<file path="config.mk">
export PLATFORM = ihp-sg13g2
export DESIGN_NAME = datapath_sequencer
export DESIGN_NICKNAME = d
export VERILOG_FILES = /design/src/rtl/datapath_sequencer.sv
export SDC_FILE = /design/constraint.sdc
export NUM_CORES = 1
export LEC_CHECK = 0
export BUFFER_PORTS_ARGS = -buffer_cell sg13g2_buf_2
export CAP_MARGIN = 20
export CORE_ASPECT_RATIO = 1.5
export CORE_UTILIZATION = 41
export DETAILED_ROUTE_END_ITERATION = 10
export PLACE_DENSITY = 0.73
export SETUP_SLACK_MARGIN = 0.2
export SLEW_MARGIN = 20
export SYNTH_ARGS = -nofsm -noshare
export SYNTH_HDL_FRONTEND = slang
export SYNTH_SLANG_ARGS = --single-unit
</file>
<file path="constraint.sdc">
create_clock -name iClk -period 1.1 [get_ports iClk]
set_input_delay 0.11 -clock iClk [delete_from_list [all_inputs] [get_ports iClk]]
set_output_delay 0.11 -clock iClk [all_outputs]
set_load 0.05 [all_outputs]
</file>
<file path="src/rtl/datapath_sequencer.sv">
// Multi-cycle MiniSRC control FSM: fetch into IR, decode, drive one datapath phase per state.
// Latency (zero-wait): nop 2, ALU 5, st 4, ld 6, mul/div 3, br/jr 3, jal 6 cycles; memory strobes held until iMemReady.
// Backpressure: FETCH/MEM stall on iMemReady up to MEM_TIMEOUT cycles, then fault-halt. Illegal-op trap: DPSEQ_ILLEGAL_TRAP_EN.
module datapath_sequencer #(
    parameter int OPC_W       = 5,
    parameter int MEM_TIMEOUT = 255
) (
    input  logic        iClk,
    input  logic        iRst,
    input  logic [31:0] iMemData,
    input  logic        iMemReady,
    output logic        oMemRead,
    output logic        oMemWrite,
    input  logic        iJ_zero,
    input  logic        iJ_nZero,
    input  logic        iJ_pos,
    input  logic        iJ_neg,
    output logic        oPC_nRst,
    output logic        oPC_en,
    output logic        oPC_jmp,
    output logic        oPC_loadRA,
    output logic        oPC_loadImm,
    output logic        oRF_Write,
    output logic [3:0]  oRF_AddrA,
    output logic [3:0]  oRF_AddrB,
    output logic [3:0]  oRF_AddrC,
    output logic        oRWB_en,
    output logic        oRA_en,
    output logic        oRB_en,
    output logic        oRZH_en,
    output logic        oRZL_en,
    output logic        oRAS_en,
    output logic [3:0]  oALU_Ctrl,
    output logic        oMUX_BIS,
    output logic        oMUX_RZHS,
    output logic        oMUX_WBM,
    output logic        oMUX_MAP,
    output logic        oMUX_ASS,
    output logic        oMUX_WBP,
    output logic [31:0] oImm32,
    output logic        oHalted,
    output logic        oFault
);

    typedef enum logic [3:0] {
        S_RST, S_FETCH, S_DECODE, S_EXEC, S_MEM, S_WB, S_WRITE, S_BRANCH, S_HALT
    } state_t;

    localparam logic [OPC_W-1:0] OP_LD   = OPC_W'(0);
    localparam logic [OPC_W-1:0] OP_LDI  = OPC_W'(1);
    localparam logic [OPC_W-1:0] OP_ST   = OPC_W'(2);
    localparam logic [OPC_W-1:0] OP_ADD  = OPC_W'(3);
    localparam logic [OPC_W-1:0] OP_SUB  = OPC_W'(4);
    localparam logic [OPC_W-1:0] OP_AND  = OPC_W'(5);
    localparam logic [OPC_W-1:0] OP_OR   = OPC_W'(6);
    localparam logic [OPC_W-1:0] OP_ROR  = OPC_W'(7);
    localparam logic [OPC_W-1:0] OP_ROL  = OPC_W'(8);
    localparam logic [OPC_W-1:0] OP_SHR  = OPC_W'(9);
    localparam logic [OPC_W-1:0] OP_SHRA = OPC_W'(10);
    localparam logic [OPC_W-1:0] OP_SHL  = OPC_W'(11);
    localparam logic [OPC_W-1:0] OP_ADDI = OPC_W'(12);
    localparam logic [OPC_W-1:0] OP_ANDI = OPC_W'(13);
    localparam logic [OPC_W-1:0] OP_ORI  = OPC_W'(14);
    localparam logic [OPC_W-1:0] OP_MUL  = OPC_W'(15);
    localparam logic [OPC_W-1:0] OP_DIV  = OPC_W'(16);
    localparam logic [OPC_W-1:0] OP_NEG  = OPC_W'(17);
    localparam logic [OPC_W-1:0] OP_NOT  = OPC_W'(18);
    localparam logic [OPC_W-1:0] OP_BR   = OPC_W'(19);
    localparam logic [OPC_W-1:0] OP_JR   = OPC_W'(20);
    localparam logic [OPC_W-1:0] OP_JAL  = OPC_W'(21);
    localparam logic [OPC_W-1:0] OP_MFHI = OPC_W'(24);
    localparam logic [OPC_W-1:0] OP_MFLO = OPC_W'(25);
    localparam logic [OPC_W-1:0] OP_NOP  = OPC_W'(26);
    localparam logic [OPC_W-1:0] OP_HALT = OPC_W'(27);

    localparam logic [7:0] TMO_LAST = 8'(MEM_TIMEOUT - 1);

    state_t      state_q, state_d;
    logic [31:0] ir_q, ir_d;
    logic [7:0]  wait_q, wait_d;
    logic        fault_q, fault_d;
    logic        link_q, link_d;

    logic [OPC_W-1:0] opc;
    logic [3:0]       ra, rb, rc, alu_code;
    logic             uses_imm, legal, br_take, timeout;
    logic             is_ld, is_st, is_br, is_jr, is_jal, is_mfhi, is_mflo, is_muldiv;

    assign opc       = ir_q[31 -: OPC_W];
    assign ra        = ir_q[26:23];
    assign rb        = ir_q[22:19];
    assign rc        = ir_q[18:15];
    assign is_ld     = (opc == OP_LD);
    assign is_st     = (opc == OP_ST);
    assign is_br     = (opc == OP_BR);
    assign is_jr     = (opc == OP_JR);
    assign is_jal    = (opc == OP_JAL);
    assign is_mfhi   = (opc == OP_MFHI);
    assign is_mflo   = (opc == OP_MFLO);
    assign is_muldiv = (opc == OP_MUL) || (opc == OP_DIV);
    assign timeout   = (wait_q == TMO_LAST);

    assign oRF_AddrC = ra;
    assign oRF_AddrA = rb;
    assign oRF_AddrB = (is_st || is_br || is_jr || is_jal) ? ra : rc;
    assign oImm32    = {{13{ir_q[18]}}, ir_q[18:0]};
    assign oFault    = fault_q;

    always_comb begin
        alu_code = 4'd0;
        uses_imm = 1'b0;
        legal    = 1'b1;
        case (opc)
            OP_LD, OP_LDI, OP_ST, OP_ADDI: uses_imm = 1'b1;
            OP_ADD:  alu_code = 4'd0;
            OP_SUB:  alu_code = 4'd1;
            OP_AND:  alu_code = 4'd2;
            OP_OR:   alu_code = 4'd3;
            OP_ROR:  alu_code = 4'd4;
            OP_ROL:  alu_code = 4'd5;
            OP_SHR:  alu_code = 4'd6;
            OP_SHRA: alu_code = 4'd7;
            OP_SHL:  alu_code = 4'd8;
            OP_ANDI: begin alu_code = 4'd2; uses_imm = 1'b1; end
            OP_ORI:  begin alu_code = 4'd3; uses_imm = 1'b1; end
            OP_MUL:  alu_code = 4'd9;
            OP_DIV:  alu_code = 4'd10;
            OP_NEG:  alu_code = 4'd11;
            OP_NOT:  alu_code = 4'd12;
            OP_BR, OP_JR, OP_JAL, OP_MFHI, OP_MFLO, OP_NOP, OP_HALT: ;
            default: legal = 1'b0;
        endcase
    end

    always_comb begin
        case (ir_q[20:19])
            2'b00:   br_take = iJ_zero;
            2'b01:   br_take = iJ_nZero;
            2'b10:   br_take = iJ_pos;
            default: br_take = iJ_neg;
        endcase
    end

    always_comb begin
        state_d     = state_q;
        ir_d        = ir_q;
        wait_d      = 8'd0;
        fault_d     = fault_q;
        link_d      = link_q;
        oMemRead    = 1'b0;
        oMemWrite   = 1'b0;
        oPC_nRst    = 1'b1;
        oPC_en      = 1'b0;
        oPC_jmp     = 1'b0;
        oPC_loadRA  = 1'b0;
        oPC_loadImm = 1'b0;
        oRF_Write   = 1'b0;
        oRWB_en     = 1'b0;
        oRA_en      = 1'b0;
        oRB_en      = 1'b0;
        oRZH_en     = 1'b0;
        oRZL_en     = 1'b0;
        oRAS_en     = 1'b0;
        oALU_Ctrl   = 4'd0;
        oMUX_BIS    = 1'b0;
        oMUX_RZHS   = 1'b0;
        oMUX_WBM    = 1'b0;
        oMUX_MAP    = 1'b1;
        oMUX_ASS    = 1'b0;
        oMUX_WBP    = 1'b0;
        oHalted     = 1'b0;
        case (state_q)
            S_RST: begin
                oPC_nRst = 1'b0;
                state_d  = S_FETCH;
            end
            S_FETCH: begin
                oMemRead = 1'b1;
                link_d   = 1'b0;
                if (iMemReady) begin
                    ir_d    = iMemData;
                    oPC_en  = 1'b1;
                    state_d = S_DECODE;
                end else if (timeout) begin
                    fault_d = 1'b1;
                    state_d = S_HALT;
                end else begin
                    wait_d = wait_q + 8'd1;
                end
            end
            S_DECODE: begin
                oRA_en = 1'b1;
                oRB_en = 1'b1;
                if (!legal) begin
`ifdef DPSEQ_ILLEGAL_TRAP_EN
                    fault_d = 1'b1;
                    state_d = S_HALT;
`else
                    state_d = S_FETCH;
`endif
                end else if (opc == OP_NOP) begin
                    state_d = S_FETCH;
                end else if (opc == OP_HALT) begin
                    state_d = S_HALT;
                end else if (is_br || is_jr || is_jal) begin
                    state_d = S_BRANCH;
                end else begin
                    state_d = S_EXEC;
                end
            end
            S_EXEC: begin
                oALU_Ctrl = alu_code;
                oMUX_BIS  = uses_imm;
                if (is_muldiv) begin
                    oRAS_en = 1'b1;
                    state_d = S_FETCH;
                end else if (is_mfhi || is_mflo) begin
                    state_d = S_WB;
                end else begin
                    oRZL_en = 1'b1;
                    state_d = (is_ld || is_st) ? S_MEM : S_WB;
                end
            end
            S_MEM: begin
                oMUX_MAP  = 1'b0;
                oMemRead  = is_ld;
                oMemWrite = !is_ld;
                if (iMemReady) begin
                    // Loaded data is captured straight into the write-back register here.
                    oMUX_WBM = is_ld;
                    oRWB_en  = is_ld;
                    state_d  = is_ld ? S_WB : S_FETCH;
                end else if (timeout) begin
                    fault_d = 1'b1;
                    state_d = S_HALT;
                end else begin
                    wait_d = wait_q + 8'd1;
                end
            end
            S_WB: begin
                oRWB_en   = !is_ld;
                oMUX_ASS  = is_mfhi || is_mflo;
                oMUX_RZHS = is_mfhi;
                oMUX_WBP  = is_jal;
                state_d   = S_WRITE;
            end
            S_WRITE: begin
                oRF_Write = 1'b1;
                state_d   = is_jal ? S_BRANCH : S_FETCH;
            end
            S_BRANCH: begin
                state_d = S_FETCH;
                if (is_br) begin
                    oPC_jmp     = br_take;
                    oPC_loadImm = br_take;
                end else if (is_jal && !link_q) begin
                    // Link is written back first; the jump happens on the second visit.
                    link_d  = 1'b1;
                    state_d = S_WB;
                end else begin
                    oPC_jmp    = 1'b1;
                    oPC_loadRA = 1'b1;
                end
            end
            S_HALT: oHalted = 1'b1;
            default: state_d = S_RST;
        endcase
    end

    always_ff @(posedge iClk) begin
        if (iRst) begin
            state_q <= S_RST;
            ir_q    <= 32'd0;
            wait_q  <= 8'd0;
            fault_q <= 1'b0;
            link_q  <= 1'b0;
        end else begin
            state_q <= state_d;
            ir_q    <= ir_d;
            wait_q  <= wait_d;
            fault_q <= fault_d;
            link_q  <= link_d;
        end
    end

endmodule

</file>
<file path="ihp-sg13g2_excerpts/config.mk">
# Some lines of ihp-sg13g2/config.mk
# A value set with ?= is a default, which the design's own settings replace.
export DONT_USE_CELLS += \
sg13g2_lgcp_1 \
sg13g2_sighold \
sg13g2_slgcp_1 \
sg13g2_dfrbp_2
export MIN_ROUTING_LAYER    ?= Metal2
export MAX_ROUTING_LAYER    ?= Metal5
</file>
<file path="ihp-sg13g2_excerpts/tech.lef">
# Some lines of ihp-sg13g2/lef/sg13g2_tech.lef
LAYER Metal2
  TYPE ROUTING ;
  DIRECTION VERTICAL ;
  PITCH 0.48 ;
  WIDTH 0.20 ;
END Metal2
LAYER Metal3
  TYPE ROUTING ;
  DIRECTION HORIZONTAL ;
  PITCH 0.42 ;
  WIDTH 0.20 ;
END Metal3
LAYER Metal4
  TYPE ROUTING ;
  DIRECTION VERTICAL ;
  PITCH 0.48 ;
  WIDTH 0.20 ;
END Metal4
LAYER Metal5
  TYPE ROUTING ;
  DIRECTION HORIZONTAL ;
  PITCH 0.42 ;
  WIDTH 0.20 ;
END Metal5
# Some lines of ihp-sg13g2/lef/sg13g2_stdcell.lef
SITE CoreSite
  CLASS CORE ;
  SIZE 0.48 BY 3.78 ;
END CoreSite
</file>
<file path="ihp-sg13g2_excerpts/setRC.tcl">
# Some lines of ihp-sg13g2/setRC.tcl
# Resistance in kohm and capacitance in pF, per um of wire. Final timing uses extracted values instead.
set_layer_rc -layer Metal2 -resistance 2.53519E-03 -capacitance 1.69121E-04
set_layer_rc -layer Metal3 -resistance 1.54329E-03 -capacitance 1.82832E-04
set_layer_rc -layer Metal4 -resistance 6.31424E-04 -capacitance 1.66454E-04
set_layer_rc -layer Metal5 -resistance 6.84051E-04 -capacitance 8.57431E-05
set_wire_rc -signal -resistance 2.07259E-03 -capacitance 1.73072E-04
set_wire_rc -clock -resistance 2.48603E-03 -capacitance 1.44812E-04
</file>
<file path="ihp-sg13g2_excerpts/cells.lib">
/* Excerpt of the cell library that the flow read, with its values unchanged. It holds, for a
   selection of cell families, the type with the most total area after synthesis of run 1. Some
   cells of the worst setup path after synthesis of run 1 are included. Some of that path's arcs
   have their delay table, in full. The other tables are samples, cut to their first index points.
   Everything else is left out. */
/* ihp-sg13g2/lib/sg13g2_stdcell_typ_1p20V_25C.lib */
library (sg13g2_stdcell_typ_1p20V_25C) {
  delay_model : table_lookup;
  capacitive_load_unit (1,pf);
  leakage_power_unit : "1pW";
  time_unit : "1ns";
  voltage_unit : "1V";
  nom_temperature : 25;
  nom_voltage : 1.2;
  operating_conditions (sg13g2_stdcell_typ_1p20V_25C) {
    process : 1;
    temperature : 25;
    voltage : 1.2;
  }
  lu_table_template (TIMING_DELAY_7x7ds1) {
    variable_1 : input_net_transition;
    variable_2 : total_output_net_capacitance;
  }
  power_lut_template (passive_POWER_7x1ds1) {
    variable_1 : input_transition_time;
  }
  cell (sg13g2_a21oi_1) {
    area : 9.072;
    cell_leakage_power : 114.477;
    pin (Y) {
      direction : "output";
      function : "!((A1*A2)+B1)";
    }
    pin (A1) {
      direction : "input";
      capacitance : 0.00301392;
      rise_capacitance : 0.00298592;
      fall_capacitance : 0.00304192;
    }
    pin (A2) {
      direction : "input";
      capacitance : 0.00304949;
      rise_capacitance : 0.00309582;
      fall_capacitance : 0.00300316;
    }
    pin (B1) {
      direction : "input";
      capacitance : 0.00287829;
      rise_capacitance : 0.0029488;
      fall_capacitance : 0.00280779;
    }
  }
  cell (sg13g2_buf_1) {
    area : 7.2576;
    cell_leakage_power : 110.317;
    pin (X) {
      direction : "output";
      function : "A";
    }
    pin (A) {
      direction : "input";
      capacitance : 0.00226339;
      rise_capacitance : 0.00229273;
      fall_capacitance : 0.00223405;
    }
  }
  cell (sg13g2_buf_8) {
    area : 23.5872;
    pin (X) {
      direction : "output";
      function : "A";
      timing () {
        related_pin : "A";
        timing_sense : positive_unate;
        timing_type : combinational;
        cell_rise (TIMING_DELAY_7x7ds1) {
          index_1 ("0.0186, 0.0966, 0.174, 0.3294, 0.6408, 1.263, 2.5074");
          index_2 ("0.001, 0.1872, 0.312, 0.5184, 0.864, 1.44, 2.4");
          values ( \
            "0.0558704, 0.128711, 0.172578, 0.244419, 0.365035, 0.565099, 0.898737", \
            "0.0936785, 0.167695, 0.211413, 0.283443, 0.403843, 0.604508, 0.938082", \
            "0.118276, 0.194256, 0.23788, 0.309986, 0.430223, 0.630608, 0.964049", \
            "0.153844, 0.234287, 0.277558, 0.348997, 0.468887, 0.668695, 1.00243", \
            "0.202884, 0.292883, 0.335451, 0.406911, 0.526009, 0.725633, 1.05896", \
            "0.269509, 0.377137, 0.419155, 0.489546, 0.608051, 0.806617, 1.13888", \
            "0.359444, 0.487487, 0.536873, 0.606497, 0.725066, 0.923544, 1.25452" \
          );
        }
      }
    }
    pin (A) {
      direction : "input";
      capacitance : 0.00856578;
      rise_capacitance : 0.00870885;
      fall_capacitance : 0.00842272;
    }
  }
  cell (sg13g2_dfrbpq_1) {
    area : 48.9888;
    cell_leakage_power : 510.516;
    pin (Q) {
      direction : "output";
      function : "IQ";
      timing () {
        related_pin : "CLK";
        timing_sense : non_unate;
        timing_type : rising_edge;
        cell_rise (TIMING_DELAY_7x7ds1) {
          index_1 ("0.0186, 0.0966, 0.174, 0.3294, 0.6408, 1.263, 2.5074");
          index_2 ("0.001, 0.0234, 0.039, 0.0648, 0.108, 0.18, 0.3");
          values ( \
            "0.156312, 0.221556, 0.264872, 0.336742, 0.456284, 0.655461, 0.98727", \
            "0.193883, 0.259702, 0.303134, 0.374646, 0.494267, 0.693571, 1.02603", \
            "0.219552, 0.28525, 0.328671, 0.400172, 0.519756, 0.718981, 1.05283", \
            "0.258003, 0.323679, 0.367198, 0.438686, 0.558207, 0.75734, 1.0894", \
            "0.313349, 0.378983, 0.422406, 0.494019, 0.613563, 0.812697, 1.14462", \
            "0.389671, 0.455303, 0.498808, 0.570266, 0.689911, 0.889149, 1.22102", \
            "0.492522, 0.55849, 0.601935, 0.673454, 0.793027, 0.992345, 1.32417" \
          );
        }
      }
    }
    pin (CLK) {
      direction : "input";
      capacitance : 0.00276968;
      rise_capacitance : 0.00296935;
      fall_capacitance : 0.00253673;
      internal_power () {
        rise_power (passive_POWER_7x1ds1) {
          index_1 ("0.0186, 0.0966");
          values ( \
            "0.0110468, 0.0106605" \
          );
        }
      }
    }
    pin (D) {
      direction : "input";
      capacitance : 0.00141962;
      rise_capacitance : 0.00140953;
      fall_capacitance : 0.00142972;
    }
    pin (RESET_B) {
      direction : "input";
      capacitance : 0.00508666;
      rise_capacitance : 0.00509659;
      fall_capacitance : 0.00507838;
    }
    ff (IQ,IQN) {
      clear : "RESET_B'";
      clocked_on : "CLK";
      next_state : "D";
    }
  }
  cell (sg13g2_nand2_1) {
    area : 7.2576;
    cell_leakage_power : 81.2456;
    pin (Y) {
      direction : "output";
      function : "!(A*B)";
    }
    pin (A) {
      direction : "input";
      capacitance : 0.00288593;
      rise_capacitance : 0.00292764;
      fall_capacitance : 0.00284422;
    }
    pin (B) {
      direction : "input";
      capacitance : 0.00297812;
      rise_capacitance : 0.00309603;
      fall_capacitance : 0.0028602;
    }
  }
  cell (sg13g2_nor2_1) {
    area : 7.2576;
    cell_leakage_power : 82.9235;
    pin (Y) {
      direction : "output";
      function : "!(A+B)";
    }
    pin (A) {
      direction : "input";
      capacitance : 0.00304068;
      rise_capacitance : 0.00301218;
      fall_capacitance : 0.00306918;
    }
    pin (B) {
      direction : "input";
      capacitance : 0.00291906;
      rise_capacitance : 0.00299277;
      fall_capacitance : 0.00284534;
    }
  }
}
</file>
== Use of the excerpt's cells after synthesis of run 1 ==
Cells by type
  dfrbpq_1: number 46, total area 2253.5 sq um
  nand2_1: number 79, total area 573.4 sq um
  a21oi_1: number 45, total area 408.2 sq um
  buf_1: number 50, total area 362.9 sq um
  nor2_1: number 29, total area 210.5 sq um
  buf_8: number 4, total area 94.3 sq um
  other types (29): number 98, total area 1070.4 sq um
  all cells: number 351, total area 4973.2 sq um

== Cell delays on the worst setup path before layout of run 1 ==
OpenSTA, ideal clock, no wires.
Start of the path
  path kind: register to output
  launch clock arrival: 0.0000 ns
Arc by arc
  dfrbpq_1: pins CLK -> Q, edge in and out rise -> rise, slew at the input 0.0000 ns, fanout 1, load 0.0087 pF, arc delay 0.1698 ns
  buf_8: pins A -> X, edge in and out rise -> rise, slew at the input 0.0467 ns, fanout 10, load 0.0332 pF, arc delay 0.0822 ns
  nand2b_1: pins A_N -> Y, edge in and out rise -> rise, slew at the input 0.0311 ns, fanout 3, load 0.0085 pF, arc delay 0.0794 ns
  or3_1: pins B -> X, edge in and out rise -> rise, slew at the input 0.0542 ns, fanout 2, load 0.0060 pF, arc delay 0.0946 ns
  nor2_1: pins B -> Y, edge in and out rise -> fall, slew at the input 0.0375 ns, fanout 1, load 0.0027 pF, arc delay 0.0316 ns
  nor4_1: pins D -> Y, edge in and out fall -> rise, slew at the input 0.0253 ns, fanout 2, load 0.0524 pF, arc delay 0.6832 ns
  or2_1: pins B -> X, edge in and out rise -> rise, slew at the input 0.9066 ns, fanout 1, load 0.0500 pF, arc delay 0.3568 ns
End of the path
  arrival time: 1.4976 ns
  data required time: 0.9900 ns
  path slack: -0.5076 ns

==> out/metrics.csv, run 1 <==
stage;metric;value;unit
logic_synthesis;synthesized area per cell;14.2;sq um
final_layout;ANT cells;0;
final_layout;Seq. cell area;0.00227;sq mm
floorplanning;die height;170;um
floorplanning;core region area;0.0118;sq mm
clock_tree;Hold-fix buffers, CTS;0;
worst_setup_path;Worst path slowest cell;mux2_2;
logic_synthesis;Syn Inst Count;351;
logic_synthesis;top cells by area, synth;dfrbpq_1, nand2_1, a21oi_1;
min_path;Hold WC Path Type;input port to register;
global_routing;vias in the first global route;2839;
global_routing;initial antenna violation count;0;
drt;via count;2924;
place;Buffers on Ports;107;
pwr;P_leak;291;nW
floorplanning;Die W;125;um
place;RePlAce Congestion;0.559;
final_layout;share of cells above drive strength 1;58.6;%
global_routing;largest net degree at the start of global routing;9;
logic_synthesis;most common flop cell mapped by yosys;dfrbpq_1;
worst_setup_path;Setup crit start kind;register;
timing;Slew HR;89.7;%
floorplanning;die area;0.0212;sq mm
global_routing;first-pass GRT wire length;19600;um
logic_synthesis;Yosys cell types;35;
floorplanning;std cell rows;35;
place;HPWL reported at the end of detailed placement;9110;um
timing;setup violators final;59;
timing;Slew Limit Fails;0;
logic_synthesis;top cell type's share of synthesized area;45.3;%
final_layout;final core occ;73.5;%
timing;Worst Slack Setup Final;-0.239;ns
worst_setup_path;CP cell instances;nand3b_1 -> nand2_2 -> a22oi_1 -> nor2_2 -> mux2_2 -> buf_8;
timing;max-fanout violation count;0;
clock_tree;Num CTS Buffers;9;
logic_synthesis;Synth Register Bits;46;
outcome;status;finished with violations;
final_layout;final non-filler cell total;570;
logic_synthesis;Yosys top cell by area;dfrbpq_1;
drt;final wirelength;13700;um
place;dpl cells;482;
drt;DR iter-0 viols;150;
worst_setup_path;CP max FO;6;
global_routing;Total GRT Usage;8.37;%
worst_setup_path;CP endpoint kind;primary output;
outcome;failing checks;negative setup slack;
pwr;Max VDD drop;6290;uV
timing;Final Hold Vio Count;0;
global_routing;grt total ovfl;0;
pwr;pwr dens;556;mW/mm^2
final_layout;commonest non-fill, non-tap cell in the layout;buf_2;
timing;Slew @ Worst Pin;0.258;ns
drt;WL/cell;24.1;um
floorplanning;Top Ports;109;
worst_setup_path;CP Data Required Time;0.99;ns
final_layout;Area growth syn-to-layout;74.6;%
timing;Tmin final;1.34;ns
timing;RSZ-0062 raised after global routing;true;
place;Setup Slack @ Placement;-0.0486;ns
drt;Residual DRC;0;
clock_tree;Clk Latency, worst-skew pair;0.23;ns
floorplanning;Initial Util;42.1;%
final_layout;Layout Nets;604;
clock_tree;CTS tree;built;
logic_synthesis;Mapped Area;0.00497;sq mm
timing;period utilization;122;%
clock_tree;H-tree depth;3;
drt;DRT antenna net count;0;
clock_tree;clock sink count;46;
clock_tree;Clock Tree Buf Depth;2;
floorplanning;tap cells;0;
timing;fmax;0.747;GHz
timing;clock skew;0.00368;ns
final_layout;Multi-input gate area;0.00273;sq mm
logic_synthesis;Synth Warn #;1;
worst_setup_path;Worst Path Class, Setup;register to primary output;
worst_setup_path;Data arrival, critical path;1.23;ns
logic_synthesis;Seq/Total Area, Yosys;45.3;%
clock_tree;Clock Tree Root;buf_4;
run;Max-Cap Viols;0;
final_layout;most frequent cells in the layout;buf_2, nand2_2, buf_1, tiehi, buf_8;
drt;Pre-antenna DRT Iters;4;
worst_setup_path;Largest stage delay, worst path;0.23;ns
final_layout;# fillers;497;
drt;vias per cell;5.13;
clock_tree;clock-pin slew on the worst setup and hold paths;0.05;ns
worst paths after layout:
path / start / endpoint / depth (start not counted) / slack [ns]
max: ir_q[29]$_SDFFE_PP0P_ / oRF_AddrB[1] / 6 / -0.24
min: iMemData[22] / ir_q[22]$_SDFFE_PP0P_ / 3 / 0.05
max reg2reg: ir_q[28]$_SDFFE_PP0P_ / state_q[2]$_SDFFE_PP0N_ / 10 / -0.11
min reg2reg: ir_q[21]$_SDFFE_PP0P_ / ir_q[21]$_SDFFE_PP0P_ / 2 / 0.30
Yosys cell counts, drive strengths merged, types with 3 or more instances:
| cell type | n |
|---|---|
| nand3b | 5 |
| xor2 | 3 |
| mux2 | 4 |
| nor3 | 10 |
| nor2 | 29 |
| nand4 | 3 |
| nor2b | 7 |
| a21oi | 45 |
| dfrbpq | 46 |
| o21ai | 5 |
| nor4 | 3 |
| buf | 61 |
| nand2 | 80 |
| and2 | 4 |
| xnor2 | 6 |
| or2 | 4 |
| inv | 9 |
| a22oi | 3 |
| nand3 | 6 |
| nand2b | 5 |
| and3 | 4 |
metal layers:
metal / wire [um] / GRT usage [%] / vias to the layer above
Metal5: 0 / 0 / -
Metal4: 580 / 0.226 / 0
Metal3: 4620 / 10.1 / 93
Metal2: 8520 / 25.3 / 1293
Metal1: - / - / 1538
sequential cells by signal, indices dropped and copies added (netlist names):
name and cells:
link_q 1, wait_q 8, ir_q 32, state_q 4
oFault 1
timing repair:
item	in CTS	in global routing
resized for setup	134	98
pin swaps	31	36
setup endpoints to repair	80	86
gates cloned	0	0
setup buffers	52	20
cells by family after synthesis:
| kind of cell | Yosys count | share of synthesized area [%] |
|---|---|---|
| and+or+nand+nor | 164 | 27.5 |
| other | 2 | 0.292 |
| muxes | 5 | 2.23 |
| AOI/OAI and AO/OA | 55 | 10.4 |
| xor gates and xnor gates | 9 | 2.63 |
| buffers and inverters | 70 | 11.7 |
| DFF | 46 | 45.3 |
worst max-delay path: cells and delay by family (launching register included):
kind            cells  cell delay (ns)
simple gates        3             0.38
compound gates      1             0.07
flops               1             0.22
buf+inv             1             0.10
mux                 1             0.23
power breakdown:
| group | switching [W] | internal, W | total (W) |
|---|---|---|---|
| clock network | 0.000393 | 0.000358 | 0.000751 |
| registers | 0.0000612 | 0.00240 | 0.00246 |
| logic | 0.000808 | 0.000808 | 0.00162 |
stage by stage:
step                      hold slack [ns]  total power [W]  area (sq um)  TNS [ns]
final                              0.0464          0.00483          8690     -5.53
after global routing               0.0193          0.00499          8690     -9.68
after CTS                          0.0307          0.00456          7870     -2.63
after detailed placement            0.284          0.00344          6400    -0.198
after global placement              0.280          0.00343          6400         0
after floorplan                     0.213          0.00323          5710    -0.221
area by class of cell:
type	instances	area share, %
inverters	9	0.731
tie cells	47	3.93
clock buffers	14	1.92
repair buffers	219	35.7
clock inverters	2	0.125
multi-input cells	233	31.4
flip-flops and latches	46	26.2
Note: power is estimated with default switching activity, not from simulation.
==> inputs of run 2 (changes only) <==
==> constraint.sdc (replaced) <==
create_clock -name iClk -period 1.1 [get_ports iClk]
set_input_delay 0.165 -clock iClk [delete_from_list [all_inputs] [get_ports iClk]]
set_output_delay 0.165 -clock iClk [all_outputs]
set_load 0.05 [all_outputs]
==> out/metrics.csv, run 2 (synthesis results as in run 1) <==
stage;metric;value;unit;change
final_layout;share of cells above drive strength 1;58.8;%;+0.23 points
global_routing;vias in the first global route;2940;;+3.6%
place;HPWL reported at the end of detailed placement;9300;um;+2.0%
final_layout;# fillers;468;;-5.8%
timing;fmax;0.713;GHz;-4.5%
drt;final wirelength;14200;um;+3.7%
place;dpl cells;496;;+2.9%
final_layout;max reg flops;32;;unchanged
outcome;failing checks;negative setup slack;;
floorplanning;std cell rows;35;;unchanged
worst_setup_path;Worst Path Class, Setup;register to primary output;;
clock_tree;Hold-fix buffers, CTS;0;;unchanged
drt;vias per cell;5.28;;+2.8%
pwr;pwr dens;547;mW/mm^2;-1.5%
timing;max-fanout violation count;0;;unchanged
final_layout;ANT cells;0;;unchanged
timing;Slew Limit Fails;0;;unchanged
global_routing;first-pass GRT wire length;20100;um;+2.5%
clock_tree;Clk Latency, worst-skew pair;0.23;ns;about the same
drt;Pre-antenna DRT Iters;5;;+1
final_layout;most frequent cells in the layout;buf_2, nand2_2, buf_1, buf_8, tiehi;;
timing;Slew HR;90.2;%;+0.51 points
final_layout;Most flops, register;ir_q;;
worst_setup_path;r2r setup slk;-0.18;ns;-0.07 ns
final_layout;final non-filler cell total;578;;+1.4%
global_routing;largest net degree at the start of global routing;9;;unchanged
drt;via count;3049;;+4.3%
final_layout;Largest regs;ir_q x32, wait_q x8, state_q x4;;
clock_tree;Clock Tree Buf Depth;2;;unchanged
pwr;Max VDD drop;11100;uV;+76%
floorplanning;core region area;0.0118;sq mm;unchanged
timing;clock skew;0.00378;ns;+0.000109 ns
timing;RSZ-0062 raised after global routing;true;;
drt;DRT antenna net count;0;;unchanged
timing;worst hold slack;0.104;ns;+0.0571 ns
min_path;Hold WC Path Type;input port to register;;
worst_setup_path;Setup crit start kind;register;;
pwr;P_leak;287;nW;-1.3%
global_routing;grt total ovfl;0;;unchanged
worst_setup_path;Data arrival, critical path;1.24;ns;about the same
clock_tree;clock sink count;46;;unchanged
clock_tree;clock-pin slew on the worst setup and hold paths;0.05;ns;about the same
final_layout;commonest non-fill, non-tap cell in the layout;buf_2;;
global_routing;initial antenna violation count;0;;unchanged
drt;WL/cell;24.6;um;+2.3%
clock_tree;CTS tree;built;;
worst_setup_path;CP Data Required Time;0.94;ns;-0.05 ns
final_layout;Area growth syn-to-layout;79.5;%;
timing;Slew @ Worst Pin;0.245;ns;-0.0129 ns
clock_tree;Clock Tree Root;buf_4;;
timing;Final Hold Vio Count;0;;unchanged
drt;Residual DRC;0;;unchanged
floorplanning;Die W;125;um;unchanged
place;Buffers on Ports;107;;unchanged
timing;setup violators final;68;;+15%
outcome;status;finished with violations;;
timing;period utilization;127;%;+5.7 points
worst_setup_path;CP endpoint kind;primary output;;
global_routing;Total GRT Usage;8.54;%;+0.17 points
clock_tree;Num CTS Buffers;9;;unchanged
place;RePlAce Congestion;0.595;;+6.5%
final_layout;Layout Nets;612;;+1.3%
timing;Tmin final;1.40;ns;+0.0628 ns
floorplanning;die height;170;um;unchanged
drt;DR iter-0 viols;208;;+39%
floorplanning;tap cells;0;;unchanged
floorplanning;die area;0.0212;sq mm;unchanged
floorplanning;Initial Util;42.1;%;unchanged
run;Max-Cap Viols;0;;unchanged
timing;Worst Slack Setup Final;-0.302;ns;-0.0628 ns
worst_setup_path;CP max FO;5;;-1
floorplanning;Top Ports;109;;unchanged
clock_tree;H-tree depth;3;;unchanged
-- run 2: changes by cell type in the layout (fill, tap and decap cells not counted), sizes merged --
| cell | before | now |
|---|---|---|
| buf | 233 | 241 |
-- run 2: path summary, 6_finish.rpt --
check,cells after the start,from,endpoint
worst min-delay path,3,iMemData[12],ir_q[12]$_SDFFE_PP0P_
worst min register to register,2,ir_q[5]$_SDFFE_PP0P_,ir_q[5]$_SDFFE_PP0P_
worst max-delay path,8,ir_q[29]$_SDFFE_PP0P_,oPC_jmp
worst max register to register,13,ir_q[31]$_SDFFE_PP0P_,state_q[2]$_SDFFE_PP0N_
-- run 2: per-layer routing --
layer,vias up,wire length (um),GRT usage (%)
Metal1,1562,-,-
Metal2,1358,8740,25.6
Metal3,129,4720,10.6
Metal4,0,760,0
Metal5,-,0,0
-- run 2: critical path, stage by stage, from the launching register on --
cell and delay, ns:
dfrbpq_2 0.21, buf_1 0.08, nand2b_2 0.04, buf_2 0.08
or3_1 0.11, nor2_2 0.05, nor4_2 0.19, or2_1 0.14
buf_8 0.09
-- run 2: timing repair --
action / 4_1_cts / 5_1_grt
gates resized for setup: 196 / 62
setup buffers: 47 / 19
pin swaps: 50 / 34
gates cloned: 0 / 0
setup endpoints to repair: 88 / 80
-- run 2: power by group --
group | switching (W) | internal (W)
clock network | 0.000386 | 0.000358
registers | 0.0000626 | 0.00240
logic | 0.000829 | 0.000850
total | 0.00128 | 0.00361
-- run 2: layout make-up --
cell class | count | area, sq um | area share, %
flip-flops and latches | 46 | 2270 | 25.4
multi-input cells | 233 | 2730 | 30.5
tie cells | 47 | 341 | 3.82
repair buffers | 227 | 3330 | 37.4
clock inverters | 2 | 10.9 | 0.122
clock buffers | 14 | 167 | 1.87
inverters | 9 | 74.4 | 0.833
-- run 2: metrics by stage --
step	util [%]	setup TNS (ns)	setup slack, ns	total power (W)	cell area, sq um
floorplan	-	-0.394	-0.212	0.00323	5730
global placement	55.2	-0.185	-0.0467	0.00345	6520
detailed placement	55.2	-0.375	-0.0828	0.00347	6520
CTS	70.3	-4.18	-0.268	0.00469	8310
global route	75.6	-12.25	-0.397	0.00507	8930
finish	75.6	-7.50	-0.302	0.00488	8930
==> inputs of run 3 (changes only) <==
==> constraint.sdc (replaced) <==
create_clock -name iClk -period 1.8 [get_ports iClk]
set_input_delay 0.27 -clock iClk [delete_from_list [all_inputs] [get_ports iClk]]
set_output_delay 0.27 -clock iClk [all_outputs]
set_load 0.05 [all_outputs]
==> out/metrics.csv, run 3 (synthesis results as in run 1) <==
stage;metric;value;unit;change
final_layout;Largest regs;ir_q x32, wait_q x8, state_q x4;;
floorplanning;tap cells;0;;unchanged
clock_tree;Clock Tree Buf Depth;2;;unchanged
floorplanning;std cell rows;35;;unchanged
pwr;P_leak;368;nW;+28%
floorplanning;Die W;125;um;unchanged
clock_tree;Clock Tree Root;buf_4;;
worst_setup_path;Setup crit start kind;register;;
global_routing;first-pass GRT wire length;16800;um;-16%
final_layout;share of cells above drive strength 1;28.0;%;-31 points
final_layout;final core occ;52.7;%;-23 points
worst_setup_path;Largest stage delay, worst path;0.21;ns;about the same
drt;DR iter-0 viols;75;;-64%
timing;setup violators final;0;;-100%
global_routing;initial antenna violation count;0;;unchanged
timing;Slew HR;83.5;%;-6.7 points
worst_setup_path;CP endpoint kind;primary output;;
timing;clock skew;0.00488;ns;+0.00110 ns
place;Buffers on Ports;107;;unchanged
worst_setup_path;Data arrival, critical path;1.29;ns;+0.05 ns
worst_setup_path;CP Data Required Time;1.53;ns;+0.59 ns
timing;fmax;0.642;GHz;
clock_tree;CTS tree;built;;
floorplanning;die height;170;um;unchanged
timing;period utilization;86.5;%;
min_path;Hold WC Path Type;input port to register;;
final_layout;most frequent cells in the layout;buf_2, nand2_1, tiehi, a21oi_1, dfrbpq_1;;
pwr;Max VDD drop;4040;uV;-64%
drt;final wirelength;10800;um;-24%
worst_setup_path;Worst Path Class, Setup;register to primary output;;
floorplanning;core region area;0.0118;sq mm;unchanged
place;RePlAce Congestion;0.516;;-13%
final_layout;ANT cells;0;;unchanged
global_routing;Total GRT Usage;7.12;%;-1.4 points
drt;DRT antenna net count;0;;unchanged
worst_setup_path;CP cell instances;buf_2 -> nand3b_1 -> nand2_1 -> a22oi_1 -> nor2_2 -> mux2_1 -> buf_4;;
run;Max-Cap Viols;0;;unchanged
clock_tree;H-tree depth;3;;unchanged
drt;via count;2538;;-17%
timing;max-fanout violation count;0;;unchanged
timing;Slew @ Worst Pin;0.413;ns;+0.168 ns
final_layout;# fillers;727;;+55%
worst_setup_path;Worst path slowest cell;dfrbpq_2;;
final_layout;Area growth syn-to-layout;25.3;%;
drt;Residual DRC;0;;unchanged
final_layout;max reg flops;32;;unchanged
worst_setup_path;critical path launch point;ir_q[29]$_SDFFE_PP0P_;;
global_routing;vias in the first global route;2623;;-11%
floorplanning;Top Ports;109;;unchanged
pwr;Final Power;0.00243;W;-50%
clock_tree;Num CTS Buffers;9;;unchanged
pwr;pwr dens;390;mW/mm^2;-29%
worst_setup_path;CP delay by family, top;simple AND/OR/NAND/NOR gates;;
worst_setup_path;FF-to-FF End;ir_q[26]$_SDFFE_PP0P_;;
final_layout;Layout Nets;525;;-14%
outcome;status;completed;;
worst_setup_path;crit path buf inv count;2;;-1
clock_tree;clock-pin slew on the worst setup and hold paths;0.04;ns;about the same
drt;vias per cell;5.22;;-1.0%
timing;Post-Route Setup TNS;0;ns;+7.50 ns
worst_setup_path;r2r setup slk;0.46;ns;+0.64 ns
worst_setup_path;Crit path depth;7;;-1
clock_tree;clock sink count;46;;unchanged
clock_tree;Clk Latency, worst-skew pair;0.22;ns;about the same
worst_setup_path;CP Capture Point;oRF_AddrB[3];;
worst_setup_path;CP max FO;5;;unchanged
drt;Pre-antenna DRT Iters;4;;-1
timing;Final Hold Vio Count;0;;unchanged
place;HPWL reported at the end of detailed placement;8950;um;-3.8%
drt;WL/cell;22.2;um;-9.8%
final_layout;commonest non-fill, non-tap cell in the layout;buf_2;;
final_layout;Most flops, register;ir_q;;
timing;Slew Limit Fails;0;;unchanged
timing;Tmin final;1.56;ns;
global_routing;grt total ovfl;0;;unchanged
global_routing;largest net degree at the start of global routing;9;;unchanged
floorplanning;die area;0.0212;sq mm;unchanged
floorplanning;Initial Util;42.1;%;unchanged
worst_setup_path;cells on worst reg2reg path;8;;-5
timing;RSZ-0062 raised after global routing;false;;
worst_setup_path;FF-to-FF Start;state_q[0]$_SDFFE_PP0N_;;
==> run 3: cell count changes in the layout (fill, tap and decap cells not counted), moves of 32 or more <==
cell     previous run  this run
a21oi_1             8        45
a21oi_2            37         0
buf_1              60        28
buf_8              52         0
nand2_1            18        78
nand2_2            62         2
==> run 3: worst min-delay path by stage <==
stage	startpoint	endpoint	cells past startpoint
3_3_place_gp	ir_q[5]$_SDFFE_PP0P_	ir_q[5]$_SDFFE_PP0P_	2
3_5_place_dp	ir_q[21]$_SDFFE_PP0P_	ir_q[21]$_SDFFE_PP0P_	2
6_report	iRst	ir_q[0]$_SDFFE_PP0P_	2
5_1_grt	iRst	ir_q[0]$_SDFFE_PP0P_	2
2_1_floorplan	ir_q[0]$_SDFFE_PP0P_	ir_q[0]$_SDFFE_PP0P_	2
4_1_cts	iRst	ir_q[0]$_SDFFE_PP0P_	2
==> run 3: what timing repair did <==
action	4_1_cts	5_1_grt
setup buffers	1	6
pin swaps	2	6
hold endpoints to repair	0	0
resized for setup	4	18
cloned	0	0
hold buffers	0	0
endpoints found under the setup margin	8	10
==> run 3: per-layer routing <==
layer   up-vias  GRT usage, %  wire length (um)
Metal1     1367             -                 -
Metal2     1110          21.3              6500
Metal3       61          8.91              3930
Metal4        0             0               365
Metal5        -             0                 0
==> run 3: where the power goes <==
group | total, W | internal [W] | switching (W)
Clock | 0.000398 | 0.000187 | 0.000211
Combinational | 0.000532 | 0.000174 | 0.000357
Sequential | 0.00150 | 0.00146 | 0.0000375
==> run 3: cell type report <==
cell class / count / area [sq um] / share of cell area [%]
sequential: 46 / 2260 / 36.3
tie: 47 / 341 / 5.47
multi-input combinational: 233 / 2170 / 34.8
clock buffer: 9 / 131 / 2.10
timing repair buffer: 140 / 1270 / 20.4
inverter: 9 / 54.4 / 0.874
clock inverter: 2 / 10.9 / 0.175
==> run 3: through the flow <==
stage | area [sq um] | worst slack [ns] | std cells | hold WS [ns]
2_1_floorplan | 5310 | 0.279 | 396 | 0.276
3_3_place_gp | 5950 | 0.376 | 468 | 0.286
3_5_place_dp | 5950 | 0.329 | 468 | 0.290
4_1_cts | 6120 | 0.174 | 480 | 0.182
5_1_grt | 6230 | 0.161 | 486 | 0.177
6_report | 6230 | 0.242 | 486 | 0.191
